===== config.mk =====
export PLATFORM = asap7
export DESIGN_NAME = jt900h_busctl_flat
export DESIGN_NICKNAME = d
export VERILOG_FILES = /design/src/rtl/jt900h_busctl_pkg.sv /design/src/rtl/jt900h_busctl_if.sv /design/src/rtl/jt900h_busctl.sv /design/src/flat_wrapper.sv
export SDC_FILE = /design/constraint.sdc
export NUM_CORES = 1
export LEC_CHECK = 0
export ABC_AREA = 1
export ABC_CLOCK_PERIOD_IN_PS = 686
export BUFFER_PORTS_ARGS = -buffer_cell BUFx2_ASAP7_75t_R
export CAP_MARGIN = 20
export CORE_MARGIN = 1
export CORE_UTILIZATION = 60
export CORNER = TC
export CTS_BUF_LIST = BUFx4_ASAP7_75t_R BUFx8_ASAP7_75t_R
export DETAILED_ROUTE_END_ITERATION = 16
export GPL_TIMING_DRIVEN = 0
export HOLD_SLACK_MARGIN = 12.0
export PLACE_DENSITY = 0.87
export SLEW_MARGIN = 10
export SYNTH_ARGS = -nofsm -noshare
export SYNTH_HDL_FRONTEND = slang
export SYNTH_SLANG_ARGS = --single-unit

===== constraint.sdc =====
# times in ps, capacitances in fF
create_clock -name clk -period 686 [get_ports clk]
set_clock_uncertainty 15 [all_clocks]
set_input_delay 137.2 -clock clk [delete_from_list [all_inputs] [get_ports clk]]
set_output_delay 137.2 -clock clk [all_outputs]
set_load 0.5 [all_outputs]

===== src/rtl/jt900h_busctl_pkg.sv =====
// jt900h_busctl_pkg: shared types and constants for the jt900h bus controller.
//   state_t  - access sequencer states (IDLE/WAIT/DONE)
//   RD_FILL  - data returned to the CPU when a read is aborted by timeout
package jt900h_busctl_pkg;

  typedef enum logic [1:0] {
    IDLE = 2'd0,
    WAIT = 2'd1,
    DONE = 2'd2
  } state_t;

  localparam logic [15:0] RD_FILL = 16'hFFFF;

endpackage


===== src/rtl/jt900h_busctl_if.sv =====
// jt900h_busctl_if: external 16-bit memory bus.
//   bus_addr  word address           (master -> slave)
//   bus_dout  write data             (master -> slave)
//   bus_we    byte write strobes     (master -> slave)
//   bus_cs    access request         (master -> slave)
//   bus_din   read data              (slave -> master)
//   bus_ok    ready / data valid     (slave -> master)
//   bus_tout  abort pulse            (master -> slave), only with
//             JT900H_BUSCTL_TIMEOUT_EN defined
interface jt900h_busctl_if;

  logic [22:0] bus_addr;
  logic [15:0] bus_dout;
  logic [1:0]  bus_we;
  logic        bus_cs;
  logic [15:0] bus_din;
  logic        bus_ok;
`ifdef JT900H_BUSCTL_TIMEOUT_EN
  logic        bus_tout;

  modport master (
    output bus_addr, bus_dout, bus_we, bus_cs, bus_tout,
    input  bus_din, bus_ok
  );
  modport slave (
    input  bus_addr, bus_dout, bus_we, bus_cs, bus_tout,
    output bus_din, bus_ok
  );
`else
  modport master (
    output bus_addr, bus_dout, bus_we, bus_cs,
    input  bus_din, bus_ok
  );
  modport slave (
    input  bus_addr, bus_dout, bus_we, bus_cs,
    output bus_din, bus_ok
  );
`endif

endinterface


===== src/rtl/jt900h_busctl.sv =====
// jt900h_busctl: turns the RAM controller's zero-wait interface into a
// handshaked 16-bit bus access, stalling the CPU through cpu_cen until each
// access completes. A one-word read buffer lets repeated reads of the same
// word complete without touching the bus.
//
// Ports:
//   clk, rst_n   clock, asynchronous active-low reset
//   cen          global clock enable; all state advances only when high
//   cpu_cen      CPU clock enable, one enabled cycle per completed access
//   ram_addr     byte address from the RAM controller
//   ram_din      write data from the RAM controller
//   ram_we       byte write mask {hi,lo}, 0 = read
//   ram_dout     read data to the RAM controller
//   bus          external bus (jt900h_busctl_if.master)
//
// Parameters:
//   WAITS  minimum cen cycles per access before bus_ok is honoured (0..15)
//   TOUT   bus_ok timeout in cen cycles (timeout build only)
//
// Build option: JT900H_BUSCTL_TIMEOUT_EN aborts an access after TOUT cycles
// without bus_ok, returns RD_FILL for reads and pulses bus.bus_tout.
module jt900h_busctl
  import jt900h_busctl_pkg::*;
#(
  parameter int unsigned WAITS = 1,
  parameter int unsigned TOUT  = 255
) (
  input  logic        clk,
  input  logic        rst_n,
  input  logic        cen,
  output logic        cpu_cen,
  input  logic [23:0] ram_addr,
  input  logic [15:0] ram_din,
  input  logic [1:0]  ram_we,
  output logic [15:0] ram_dout,
  jt900h_busctl_if.master bus
);

  localparam logic [3:0] WAITS_INIT = 4'(WAITS);
  localparam logic [7:0] TOUT_LAST  = 8'(TOUT - 1);

  state_t      state_q, state_d;
  logic [3:0]  cnt_q, cnt_d;
  logic        buf_valid_q, buf_valid_d;
  logic [22:0] buf_addr_q, buf_addr_d;
  logic [15:0] dout_q, dout_d;
  logic [22:0] addr_q, addr_d;
  logic [15:0] wdata_q, wdata_d;
  logic [1:0]  we_q, we_d;
  logic        cs_q, cs_d;
  logic        hit;
  logic        rd_acc;
  logic        unused_bits;
`ifdef JT900H_BUSCTL_TIMEOUT_EN
  logic [7:0]  tcnt_q, tcnt_d;
  logic        tout_q, tout_d;
`endif

  // Byte address bit 0 selects nothing on a 16-bit bus.
  assign unused_bits = ^{ram_addr[0], TOUT_LAST};

  assign hit    = (ram_we == 2'b00) && buf_valid_q && (ram_addr[23:1] == buf_addr_q);
  // bus_we stays at the request mask for the whole access, so it also
  // tells read from write while in WAIT.
  assign rd_acc = (we_q == 2'b00);

  always_comb begin
    state_d     = state_q;
    cnt_d       = cnt_q;
    buf_valid_d = buf_valid_q;
    buf_addr_d  = buf_addr_q;
    dout_d      = dout_q;
    addr_d      = addr_q;
    wdata_d     = wdata_q;
    we_d        = we_q;
    cs_d        = cs_q;
`ifdef JT900H_BUSCTL_TIMEOUT_EN
    tcnt_d      = tcnt_q;
    tout_d      = 1'b0;
`endif
    case (state_q)
      IDLE: begin
        if (hit) begin
          state_d = DONE;
        end else begin
          addr_d  = ram_addr[23:1];
          wdata_d = ram_din;
          we_d    = ram_we;
          cs_d    = 1'b1;
          cnt_d   = WAITS_INIT;
`ifdef JT900H_BUSCTL_TIMEOUT_EN
          tcnt_d  = '0;
`endif
          state_d = WAIT;
        end
      end
      WAIT: begin
        if (cnt_q != '0) begin
          cnt_d = cnt_q - 4'd1;
        end else if (bus.bus_ok) begin
          if (rd_acc) begin
            dout_d      = bus.bus_din;
            buf_addr_d  = addr_q;
            buf_valid_d = 1'b1;
          end else if (addr_q == buf_addr_q) begin
            buf_valid_d = 1'b0;
          end
          cs_d    = 1'b0;
          we_d    = '0;
          state_d = DONE;
        end
`ifdef JT900H_BUSCTL_TIMEOUT_EN
        else if (tcnt_q == TOUT_LAST) begin
          if (rd_acc) dout_d = RD_FILL;
          cs_d    = 1'b0;
          we_d    = '0;
          tout_d  = 1'b1;
          state_d = DONE;
        end else begin
          tcnt_d = tcnt_q + 8'd1;
        end
`endif
      end
      DONE:    state_d = IDLE;
      default: state_d = IDLE;
    endcase
  end

  always_ff @(posedge clk or negedge rst_n) begin
    if (!rst_n) begin
      state_q     <= IDLE;
      cnt_q       <= '0;
      buf_valid_q <= 1'b0;
      buf_addr_q  <= '0;
      dout_q      <= '0;
      addr_q      <= '0;
      wdata_q     <= '0;
      we_q        <= '0;
      cs_q        <= 1'b0;
`ifdef JT900H_BUSCTL_TIMEOUT_EN
      tcnt_q      <= '0;
      tout_q      <= 1'b0;
`endif
    end else if (cen) begin
      state_q     <= state_d;
      cnt_q       <= cnt_d;
      buf_valid_q <= buf_valid_d;
      buf_addr_q  <= buf_addr_d;
      dout_q      <= dout_d;
      addr_q      <= addr_d;
      wdata_q     <= wdata_d;
      we_q        <= we_d;
      cs_q        <= cs_d;
`ifdef JT900H_BUSCTL_TIMEOUT_EN
      tcnt_q      <= tcnt_d;
      tout_q      <= tout_d;
`endif
    end
  end

  assign cpu_cen      = cen && (state_q == DONE);
  assign ram_dout     = dout_q;
  assign bus.bus_addr = addr_q;
  assign bus.bus_dout = wdata_q;
  assign bus.bus_we   = we_q;
  assign bus.bus_cs   = cs_q;
`ifdef JT900H_BUSCTL_TIMEOUT_EN
  assign bus.bus_tout = tout_q;
`endif

endmodule


===== src/flat_wrapper.sv =====
// flat-port wrapper written by rule: the top's interface ports become plain ports
module jt900h_busctl_flat import jt900h_busctl_pkg::*;
#(
  parameter int unsigned WAITS = 1,
  parameter int unsigned TOUT  = 255
)
  (clk, rst_n, cen, cpu_cen, ram_addr, ram_din, ram_we, ram_dout, bus_bus_addr, bus_bus_dout, bus_bus_we, bus_bus_cs, bus_bus_din, bus_bus_ok);
  jt900h_busctl_if bus_i ();
  input  logic clk;
  input  logic rst_n;
  input  logic cen;
  output logic cpu_cen;
  input  logic [23:0] ram_addr;
  input  logic [15:0] ram_din;
  input  logic [1:0] ram_we;
  output logic [15:0] ram_dout;
  output wire logic [$bits(bus_i.bus_addr)-1:0] bus_bus_addr;
  output wire logic [$bits(bus_i.bus_dout)-1:0] bus_bus_dout;
  output wire logic [$bits(bus_i.bus_we)-1:0] bus_bus_we;
  output wire logic [$bits(bus_i.bus_cs)-1:0] bus_bus_cs;
  input wire logic [$bits(bus_i.bus_din)-1:0] bus_bus_din;
  input wire logic [$bits(bus_i.bus_ok)-1:0] bus_bus_ok;
  assign bus_bus_addr = bus_i.bus_addr;
  assign bus_bus_dout = bus_i.bus_dout;
  assign bus_bus_we = bus_i.bus_we;
  assign bus_bus_cs = bus_i.bus_cs;
  assign bus_i.bus_din = bus_bus_din;
  assign bus_i.bus_ok = bus_bus_ok;
  jt900h_busctl #(.WAITS(WAITS), .TOUT(TOUT)) u_core (.clk(clk), .rst_n(rst_n), .cen(cen), .cpu_cen(cpu_cen), .ram_addr(ram_addr), .ram_din(ram_din), .ram_we(ram_we), .ram_dout(ram_dout), .bus(bus_i));
endmodule

==> run summary, run 1 <==
Leak = 62.03 nW
post-synthesis sequential area ratio = 41.97%
I/O pin total = 121
Tmin final = 357.6 ps
uppermost layer routed = M5
Final Net Count = 840
GP Congestion = 0.5469
crit share post-route = 52.12%
Tightest Hold Check Type = reg -> reg
postcts setup bufs = 0
TritonCTS buffer count = 9
Die Ht = 13.51 um
H-tree depth = 3
first-pass GRT wire length = 2.486 mm
DR WL/cell = 1.790 um
total number of vias = 5461
largest net degree at the start of global routing = 35
status = complete, no violations
flops & latches, synth = 88
hold-critical path depth = 1
relative slew slack = 72.52%
DRC viols = 0
area leader, netlist = DFFASRHQNx1
Die ar. = 182.5 um2
MaxCap Viol Count = 0
drt via density = 6.313
CP endpoint kind = output pin
root buffer cell = BUFx4
FMAX = 2797 MHz
vias in the first global route = 5344
Worst VDD drop = 3649 uV
Die Width = 13.51 um
Slew Limit Fails = 0
Worst-path clk slew = 27 ps
DPL Wire Length = 1.234 mm
hold buffers post-CTS = 0
PwrDens = 9284 nW/um2
Synth cell types = 27
TritonRoute pass-1 iters = 2
Clock Tree Buf Depth = 2
M4 Wirelength = 178 um
post-route ant nets = 0
DRT iter0 DRCs = 59
GRT overflow = 0
Least-Margin Pin Slew = 87.95 ps
DRT Wirelength = 1.548 mm
cell area after synthesis = 79.48 um2
CTS tree = built
post-synth top area share = 41.97%
Critical Path RT = 534 ps
worst path buffer plus inverter count = 2
Setup TNS Final = 0 ps
Synth area leaders = DFFASRHQNx1 42%, NAND2x1 12%, XOR2x2 9.3%
Core Area = 129.8 um2
Crit path arrival time = 205 ps
area grow syn2layout = 21.32%
Clock Sinks = 88
M3 wire length = 772 um
Clk Latency, worst-skew pair = 66 ps
Worst Setup Start Kind = register
most frequent cells in the layout = 127 x BUFx2, 112 x NAND2x1, 88 x DFFASRHQNx1, 88 x TIEHIx1, 69 x INVx1
Final Hold Viols = 0
cells after synthesis = 559
post_cts resized = 0
share of cells above drive strength 1 = 30.99%
final number of setup-violating endpoints = 0
worst stage delay on the critical path = 71 ps
RSZ-0062 raised after global routing = false
crit path cell chain = INVx2, AND3x1, BUFx2
Slowest-stage cell, CP = DFFASRHQNx1
ant diodes = 0
total power = 0.8951 mW
Avg Cell Area, Syn = 0.1422 um2
commonest non-fill, non-tap cell in the layout = BUFx2
IO Port Bufs = 119
Total GRT Usage = 10.77%
cell count of the worst reg-to-reg path = 9
Critical Path Stages = 3
crit-path max FO = 4
Worst Setup Path Type = reg -> out
row cnt = 42
Initial Utilization = 61.22%
M2 WL = 528 um
CP delay by family, top = flip-flops
Yosys warning count = 1
==> through the flow <==
step           area [um2]  std cells  worst slack, ps  utilization [%]  hold WS [ps]
2_1_floorplan       83.28        646            327.7                -         39.76
3_3_place_gp        94.41        849            282.8            72.72         41.50
3_5_place_dp        95.06        851            281.0            73.23         43.42
4_1_cts             96.42        865            326.2            74.27         42.41
5_1_grt             96.42        865            320.1            74.27         43.06
6_report            96.42        865            328.4            74.27         41.36
==> sequential cells by signal, summed over array words and instances, names as in the netlist <==
name                 flops
u_core.bus.bus_dout     16
u_core.ram_dout         16
u_core.bus.bus_addr     23
u_core.buf_addr_q       23
u_core.buf_valid_q       1
u_core.state_q           2
u_core.bus.bus_cs        1
u_core.cnt_q             4
u_core.bus.bus_we        2
==> power by group <==
group | switching (mW) | internal (mW)
clock | 0.0498 | 0.0305
combinational | 0.237 | 0.255
sequential | 0.0659 | 0.257
==> synthesized netlist by cell type, drive strengths merged <==
master     count
NAND2        122
DFFASRHQN     88
INV           71
NOR2          70
OAI21         48
XOR2          46
AO21          43
BUF           22
XNOR2         16
AND2           6
OR3            6
AND4           5
NOR3           5
AOI21          4
OA21           2
OR4            2
AND3           1
NAND3          1
TIEHI          1
==> cells by family after synthesis <==
logic type | Yosys count | synth area share (%)
buf+inv | 93 | 7.118
other cells | 1 | 0.05504
simple gates | 218 | 25.72
xor+xnor | 62 | 12.51
flops | 88 | 41.97
compound gates | 97 | 12.62
==> cell type report <==
| type | count | area [um2] |
|---|---|---|
| Buffer | 22 | 2.522 |
| Fill cell | 657 | 33.40 |
| Sequential cell | 88 | 33.36 |
| Timing Repair Buffer | 121 | 9.331 |
| Inverter | 71 | 3.135 |
| Clock inverter | 4 | 0.2624 |
| Tie cell | 88 | 3.849 |
| Multi-Input combinational cell | 377 | 40.42 |
| Clock buffer | 10 | 1.094 |
| Tap cell | 84 | 2.449 |
==> layer usage <==
| layer | vias up | GRT usage [%] |
|---|---|---|
| M7 | - | 0 |
| M6 | 0 | 0 |
| M5 | 0 | 4.063 |
| M4 | 78 | 3.952 |
| M3 | 379 | 21.77 |
| M2 | 2947 | 23.23 |
| M1 | 2057 | - |
==> worst paths after layout <==
path	from	endpoint	slack, ps
worst max register to register	u_core.buf_addr_q[20]$_DFFE_PN0P_	u_core.bus.bus_addr[11]$_DFFE_PN0P_	349
worst min register to register	u_core.bus.bus_cs$_DFFE_PN0P_	u_core.bus.bus_cs$_DFFE_PN0P_	41
min in group asynchronous	rst_n	u_core.buf_addr_q[10]$_DFFE_PN0P_	59
worst max-delay path	u_core.state_q[1]$_DFFE_PN0P_	cpu_cen	328
worst min-delay path	u_core.bus.bus_cs$_DFFE_PN0P_	u_core.bus.bus_cs$_DFFE_PN0P_	41
max in group asynchronous	rst_n	u_core.ram_dout[1]$_DFFE_PN0P_	520
(Power assumes the default switching activity.)
==> run 2, diff against run 1 <==
--- a/config.mk
+++ b/config.mk
@@ -6,17 +6,17 @@
 export NUM_CORES = 1
 export LEC_CHECK = 0
 export ABC_AREA = 1
-export ABC_CLOCK_PERIOD_IN_PS = 686
+export ABC_CLOCK_PERIOD_IN_PS = 350
 export BUFFER_PORTS_ARGS = -buffer_cell BUFx2_ASAP7_75t_R
 export CAP_MARGIN = 20
 export CORE_MARGIN = 1
-export CORE_UTILIZATION = 60
+export CORE_UTILIZATION = 58
 export CORNER = TC
 export CTS_BUF_LIST = BUFx4_ASAP7_75t_R BUFx8_ASAP7_75t_R
 export DETAILED_ROUTE_END_ITERATION = 16
 export GPL_TIMING_DRIVEN = 0
 export HOLD_SLACK_MARGIN = 12.0
-export PLACE_DENSITY = 0.87
+export PLACE_DENSITY = 0.84
 export SLEW_MARGIN = 10
 export SYNTH_ARGS = -nofsm -noshare
 export SYNTH_HDL_FRONTEND = slang
==> constraint.sdc (replaced) <==
# times in ps, capacitances in fF
create_clock -name clk -period 350 [get_ports clk]
set_clock_uncertainty 15 [all_clocks]
set_input_delay 70 -clock clk [delete_from_list [all_inputs] [get_ports clk]]
set_output_delay 70 -clock clk [all_outputs]
set_load 0.5 [all_outputs]
==> run summary, run 2 (synthesis gave the netlist of run 1 again) <==
Clock Tree Buf Depth = 2 (unchanged)
Die ar. = 187.8 um2 (was 182.5 um2)
GRT overflow = 0 (unchanged)
DR WL/cell = 1.742 um (was 1.790 um)
drt via density = 6.150 (was 6.313)
final number of setup-violating endpoints = 0 (unchanged)
Setup TNS Final = 0 ps (unchanged)
Worst VDD drop = 7312 uV (was 3649 uV)
Critical Path Stages = 9 (was 3)
FMAX = 2971 MHz
Worst Setup Path Type = reg -> reg (was reg -> out)
Leak = 65.74 nW (was 62.03 nW)
Clk Latency, worst-skew pair = 65 ps (was 66 ps)
Die Ht = 13.71 um (was 13.51 um)
Die Width = 13.71 um (was 13.51 um)
Crit path arrival time = 370 ps (was 205 ps)
TritonRoute pass-1 iters = 3 (was 2)
post_cts resized = 0 (unchanged)
Final Net Count = 890 (was 840)
status = complete, no violations (unchanged)
Tmin final = 336.5 ps
sequential standard cell area = 33.36 um2 (unchanged)
crit-path max FO = 10 (was 4)
CTS tree = built (unchanged)
most common cell type on the critical path = NAND2x2
ant diodes = 0 (unchanged)
crit path cell chain = XOR2x2, NAND2x2, NOR3x1, NAND2x2, NOR2x1, AOI21x1, BUFx6f, NAND2x1, NAND2x2 (was INVx2, AND3x1, BUFx2)
Slowest-stage cell, CP = DFFASRHQNx1 (unchanged)
total number of vias = 5652 (was 5461)
IO Port Bufs = 119 (unchanged)
H-tree depth = 3 (unchanged)
worst r2r src = u_core.buf_addr_q[20]$_DFFE_PN0P_ (unchanged)
CP endpoint kind = register (was output pin)
Worst Setup Start Kind = register (unchanged)
Clock Sinks = 88 (unchanged)
share of cells above drive strength 1 = 35.29% (was 30.99%)
Worst-path clk slew = 26 ps (was 27 ps)
DRT iter0 DRCs = 110 (was 59)
commonest non-fill, non-tap cell in the layout = BUFx2 (unchanged)
Core Area = 135.4 um2 (was 129.8 um2)
vias in the first global route = 5609 (was 5344)
TritonCTS buffer count = 9 (unchanged)
crit share post-route = 96.15%
Critical Path RT = 383 ps (was 534 ps)
multi-input logic area = 40.42 um2 (unchanged)
Total GRT Usage = 10.71% (was 10.77%)
PwrDens = 17720 nW/um2 (was 9284 nW/um2)
relative slew slack = 70.56% (was 72.52%)
total power = 1.779 mW (was 0.8951 mW)
largest net degree at the start of global routing = 35 (unchanged)
Slew Limit Fails = 0 (unchanged)
CP Launch Point = u_core.buf_addr_q[20]$_DFFE_PN0P_ (was u_core.state_q[1]$_DFFE_PN0P_)
first-pass GRT wire length = 2.609 mm (was 2.486 mm)
# fillers = 663 (was 657)
worst path buffer plus inverter count = 1 (was 2)
R2R setup slack = 13 ps (was 349 ps)
I/O pin total = 121 (unchanged)
cell count of the worst reg-to-reg path = 9 (unchanged)
Least-Margin Pin Slew = 94.22 ps (was 87.95 ps)
root buffer cell = BUFx4 (unchanged)
Final Hold Viols = 0 (unchanged)
area grow syn2layout = 26.29% (was 21.32%)
GP Congestion = 0.5495 (was 0.5469)
DPL Wire Length = 1.220 mm (was 1.234 mm)
row cnt = 43 (was 42)
Initial Utilization = 58.69% (was 61.22%)
DRT Wirelength = 1.601 mm (was 1.548 mm)
MaxCap Viol Count = 0 (unchanged)
post-route ant nets = 0 (unchanged)
CP delay by family, top = simple AND/OR/NAND/NOR gates (was flip-flops)
worst reg2reg endpoint = u_core.bus.bus_addr[11]$_DFFE_PN0P_ (unchanged)
worst setup path end = u_core.bus.bus_addr[11]$_DFFE_PN0P_ (was cpu_cen)
Tightest Hold Check Type = in -> reg (was reg -> reg)
DRC viols = 0 (unchanged)
RSZ-0062 raised after global routing = false (unchanged)
most frequent cells in the layout = 177 x BUFx2, 112 x NAND2x1, 88 x DFFASRHQNx1, 88 x TIEHIx1, 69 x INVx1 (was 127 x BUFx2, 112 x NAND2x1, 88 x DFFASRHQNx1, 88 x TIEHIx1, 69 x INVx1)
worst stage delay on the critical path = 80 ps (was 71 ps)
==> run 2: changes by cell type in the layout (fill, tap and decap cells not counted), sizes merged <==
cell / change
BUF: +53
INV: -1
==> run 2: metrics by stage <==
step / utilization (%) / area [um2] / hold slack, ps / cells / setup WS [ps]
6_report: 74.12 / 100.4 / 14.88 / 919 / 13.47
5_1_grt: 74.12 / 100.4 / 12.17 / 919 / 2.992
4_1_cts: 73.90 / 100.1 / 12.03 / 915 / 15.57
3_5_place_dp: 70.24 / 95.12 / 42.32 / 853 / 11.19
3_3_place_gp: 69.76 / 94.46 / 41.61 / 851 / 12.79
2_1_floorplan: - / 83.28 / 33.84 / 646 / 45.75
==> run 2: layer usage <==
metal  vias up  wire length (um)  track usage, %
M6           0                 0               0
M1        2159                 -               -
M5           0                68           3.976
M7           -                 0               0
M4          84               179           3.725
M3         376               791           21.41
M2        3033               561           23.53
==> run 2: worst min-delay path, stage by stage <==
cell	delay, ps
BUFx2	20
NAND2x1	14
NAND2x1	8
==> run 2: where the power goes <==
part | switching, mW | leakage, nW | internal (mW)
Clock | 0.0976 | 1.88 | 0.0736
Combinational | 0.469 | 48.3 | 0.507
Sequential | 0.128 | 15.6 | 0.505
Total | 0.694 | 65.7 | 1.08
==> run 2: worst min-delay path by stage <==
stage,start,endpoint,slack (ps),cells after the start
final,ram_addr[19],u_core.bus.bus_addr[18]$_DFFE_PN0P_,15,3
after global routing,ram_addr[12],u_core.bus.bus_addr[11]$_DFFE_PN0P_,12,3
after CTS,ram_addr[7],u_core.bus.bus_addr[6]$_DFFE_PN0P_,12,3
after detailed placement,u_core.bus.bus_cs$_DFFE_PN0P_,u_core.bus.bus_cs$_DFFE_PN0P_,42,1
after global placement,u_core.bus.bus_cs$_DFFE_PN0P_,u_core.bus.bus_cs$_DFFE_PN0P_,42,1
after floorplan,rst_n,u_core.buf_addr_q[0]$_DFFE_PN0P_,34,0
==> run 2: cell type report <==
class                      count  share of cell area [%]
clock buffer                  13                   1.395
clock inverter                 3                  0.2034
multi-input combinational    377                   40.27
buffer                        22                   2.513
tie                           88                   3.835
inverter                      71                   3.123
timing repair buffer         171                   12.93
sequential                    88                   33.24
tap                           86                   2.499
==> run 2: repair_timing <==
action	CTS	global route
setup buffers	0	0
hold endpoints to repair	65	4
hold buffers	46	4
==> run 3, diff against run 2 <==
--- a/config.mk
+++ b/config.mk
@@ -16,7 +16,7 @@
 export DETAILED_ROUTE_END_ITERATION = 16
 export GPL_TIMING_DRIVEN = 0
 export HOLD_SLACK_MARGIN = 12.0
-export PLACE_DENSITY = 0.84
+export PLACE_DENSITY_LB_ADDON = 0.1
 export SLEW_MARGIN = 10
 export SYNTH_ARGS = -nofsm -noshare
 export SYNTH_HDL_FRONTEND = slang
==> run summary, run 3 (synthesis gave the netlist of run 1 again) <==
Tightest Hold Check Type = in -> reg (unchanged)
RSZ-0062 raised after global routing = false (unchanged)
Die Ht = 13.71 um (unchanged)
post-route ant nets = 0 (unchanged)
Worst Setup Path Type = reg -> reg (unchanged)
fin util = 74.30% (was 74.12%)
GP Congestion = 0.5322 (was 0.5495)
Slowest-stage cell, CP = DFFASRHQNx1 (unchanged)
DRT iter0 DRCs = 114 (was 110)
Tmin final = 332.7 ps (was 336.5 ps)
# fillers = 696 (was 663)
GRT overflow = 0 (unchanged)
H-tree depth = 3 (unchanged)
Critical Path RT = 382 ps (was 383 ps)
worst reg2reg endpoint = u_core.bus.bus_addr[12]$_DFFE_PN0P_ (was u_core.bus.bus_addr[11]$_DFFE_PN0P_)
root buffer cell = BUFx4 (unchanged)
multi-input logic area = 40.42 um2 (unchanged)
largest net degree at the start of global routing = 40 (was 35)
Total GRT Usage = 10.23% (was 10.71%)
DRC viols = 0 (unchanged)
relative slew slack = 68.39% (was 70.56%)
hold-critical path depth = 3 (unchanged)
crit path cell chain = XOR2x2, NAND2x1, NOR2x1, NAND2x2, NOR2x1, AOI21x1, BUFx6f, NAND2x1, NAND2x2 (was XOR2x2, NAND2x2, NOR3x1, NAND2x2, NOR2x1, AOI21x1, BUFx6f, NAND2x1, NAND2x2)
sequential standard cell area = 33.36 um2 (unchanged)
Final Net Count = 891 (was 890)
area grow syn2layout = 26.60% (was 26.29%)
vias in the first global route = 5486 (was 5609)
worst stage delay on the critical path = 81 ps (was 80 ps)
Clock Tree Buf Depth = 2 (unchanged)
Cell Area, Placed = 95.24 um2 (was 95.12 um2)
share of cells above drive strength 1 = 35.37% (was 35.29%)
Clk Latency, worst-skew pair = 65 ps (about the same)
post_cts resized = 0 (unchanged)
CTS tree = built (unchanged)
Worst Setup Start Kind = register (unchanged)
Setup TNS Final = 0 ps (unchanged)
hold path start = ram_addr[9] (was ram_addr[19])
most frequent cells in the layout = 178 x BUFx2, 112 x NAND2x1, 88 x DFFASRHQNx1, 88 x TIEHIx1, 69 x INVx1 (was 177 x BUFx2, 112 x NAND2x1, 88 x DFFASRHQNx1, 88 x TIEHIx1, 69 x INVx1)
commonest non-fill, non-tap cell in the layout = BUFx2 (unchanged)
DR WL/cell = 1.695 um (was 1.742 um)
row cnt = 43 (unchanged)
DRT Wirelength = 1.559 mm (was 1.601 mm)
Final Hold Viols = 0 (unchanged)
postcts setup bufs = 0 (unchanged)
total power = 1.780 mW (was 1.779 mW)
Core Area = 135.4 um2 (unchanged)
Initial Utilization = 58.69% (unchanged)
Least-Margin Pin Slew = 101.1 ps (was 94.22 ps)
post-route cell area = 100.6 um2 (was 100.4 um2)
R2R setup slack = 17 ps (was 13 ps)
crit share post-route = 95.06% (was 96.15%)
worst path buffer plus inverter count = 1 (unchanged)
Slew Limit Fails = 0 (unchanged)
worst r2r src = u_core.buf_addr_q[7]$_DFFE_PN0P_ (was u_core.buf_addr_q[20]$_DFFE_PN0P_)
Die ar. = 187.8 um2 (unchanged)
Clock Sinks = 88 (unchanged)
Leak = 66.11 nW (was 65.74 nW)
IO Port Bufs = 119 (unchanged)
CP delay by family, top = simple AND/OR/NAND/NOR gates (unchanged)
Crit path arrival time = 365 ps (was 370 ps)
FMAX = 3006 MHz (was 2971 MHz)
TritonRoute pass-1 iters = 2 (was 3)
first-pass GRT wire length = 2.514 mm (was 2.609 mm)
Hold EP = u_core.bus.bus_addr[8]$_DFFE_PN0P_ (was u_core.bus.bus_addr[18]$_DFFE_PN0P_)
ant diodes = 0 (unchanged)
MaxCap Viol Count = 0 (unchanged)
crit-path max FO = 10 (unchanged)
CP endpoint kind = register (unchanged)
I/O pin total = 121 (unchanged)
Worst-path clk slew = 26 ps (about the same)
Die Width = 13.71 um (unchanged)
final number of setup-violating endpoints = 0 (unchanged)
cell count of the worst reg-to-reg path = 9 (unchanged)
total number of vias = 5690 (was 5652)
TritonCTS buffer count = 9 (unchanged)
PwrDens = 17690 nW/um2 (was 17720 nW/um2)
drt via density = 6.185 (was 6.150)
Worst VDD drop = 7439 uV (was 7312 uV)
DPL Wire Length = 1.192 mm (was 1.220 mm)
status = complete, no violations (unchanged)
==> run 3: cell types whose count changed in the layout (fill, tap and decap cells not counted) <==
cell	before	now
BUFx8	1	2
BUFx2	177	178
INVx3	0	1
INVx4	1	0
BUFx16f	2	1
BUFx4	12	11
BUFx24	0	1
==> run 3: where the power goes <==
| part | internal, mW | total (mW) | switching [mW] |
|---|---|---|---|
| sequential | 0.505 | 0.632 | 0.127 |
| combinational | 0.507 | 0.971 | 0.464 |
| clock | 0.0780 | 0.177 | 0.0991 |
| total | 1.09 | 1.78 | 0.690 |
==> run 3: metrics by stage <==
step                      hold WS, ps  instances  worst slack, ps
after CTS                       12.43        913            16.86
after floorplan                 33.84        646            45.75
after detailed placement        43.44        853            12.53
after global routing            12.09        920            3.815
after global placement          41.90        851            13.01
final                           13.90        920            17.29
==> run 3: worst reg2reg max path, stage by stage (launching register included) <==
cell         delay (ps)
DFFASRHQNx1          81
XOR2x2               43
NAND2x1              16
NOR2x1               17
NAND2x2              21
NOR2x1               16
AOI21x1              38
BUFx6f               38
NAND2x1              19
NAND2x2              12
==> run 3: final cells by class <==
class / instances / area share, %
multi-input cells: 377 / 40.17
clock inverters: 3 / 0.1884
well taps: 86 / 2.492
repair buffers: 172 / 13.08
clock buffers: 13 / 1.464
tie cells: 88 / 3.826
flip-flops and latches: 88 / 33.15
inverters: 71 / 3.115
plain buffers: 22 / 2.507
==> run 3: worst max-delay path by stage <==
stage | start | endpoint | slack (ps) | cells past startpoint
after detailed placement | ram_addr[21] | u_core.bus.bus_addr[12]$_DFFE_PN0P_ | 13 | 10
after floorplan | u_core.buf_addr_q[20]$_DFFE_PN0P_ | u_core.bus.bus_addr[11]$_DFFE_PN0P_ | 46 | 9
after global placement | ram_addr[21] | u_core.bus.bus_addr[11]$_DFFE_PN0P_ | 13 | 10
after CTS | u_core.buf_addr_q[7]$_DFFE_PN0P_ | u_core.bus.bus_addr[12]$_DFFE_PN0P_ | 17 | 9
after global routing | u_core.buf_addr_q[20]$_DFFE_PN0P_ | u_core.bus.bus_addr[12]$_DFFE_PN0P_ | 4 | 9
final | u_core.buf_addr_q[7]$_DFFE_PN0P_ | u_core.bus.bus_addr[12]$_DFFE_PN0P_ | 17 | 9
==> run 3: repair_timing <==
action	4_1_cts	5_1_grt
endpoints found under the setup margin	0	0
hold buffers	44	7
hold endpoints to repair	66	7
==> run 3: metal layers <==
layer,routed length (um),global-route usage (%)
M3,769,20.21
M4,155,3.496
M6,0,0
M5,62,4.019
M2,571,22.61
M7,0,0
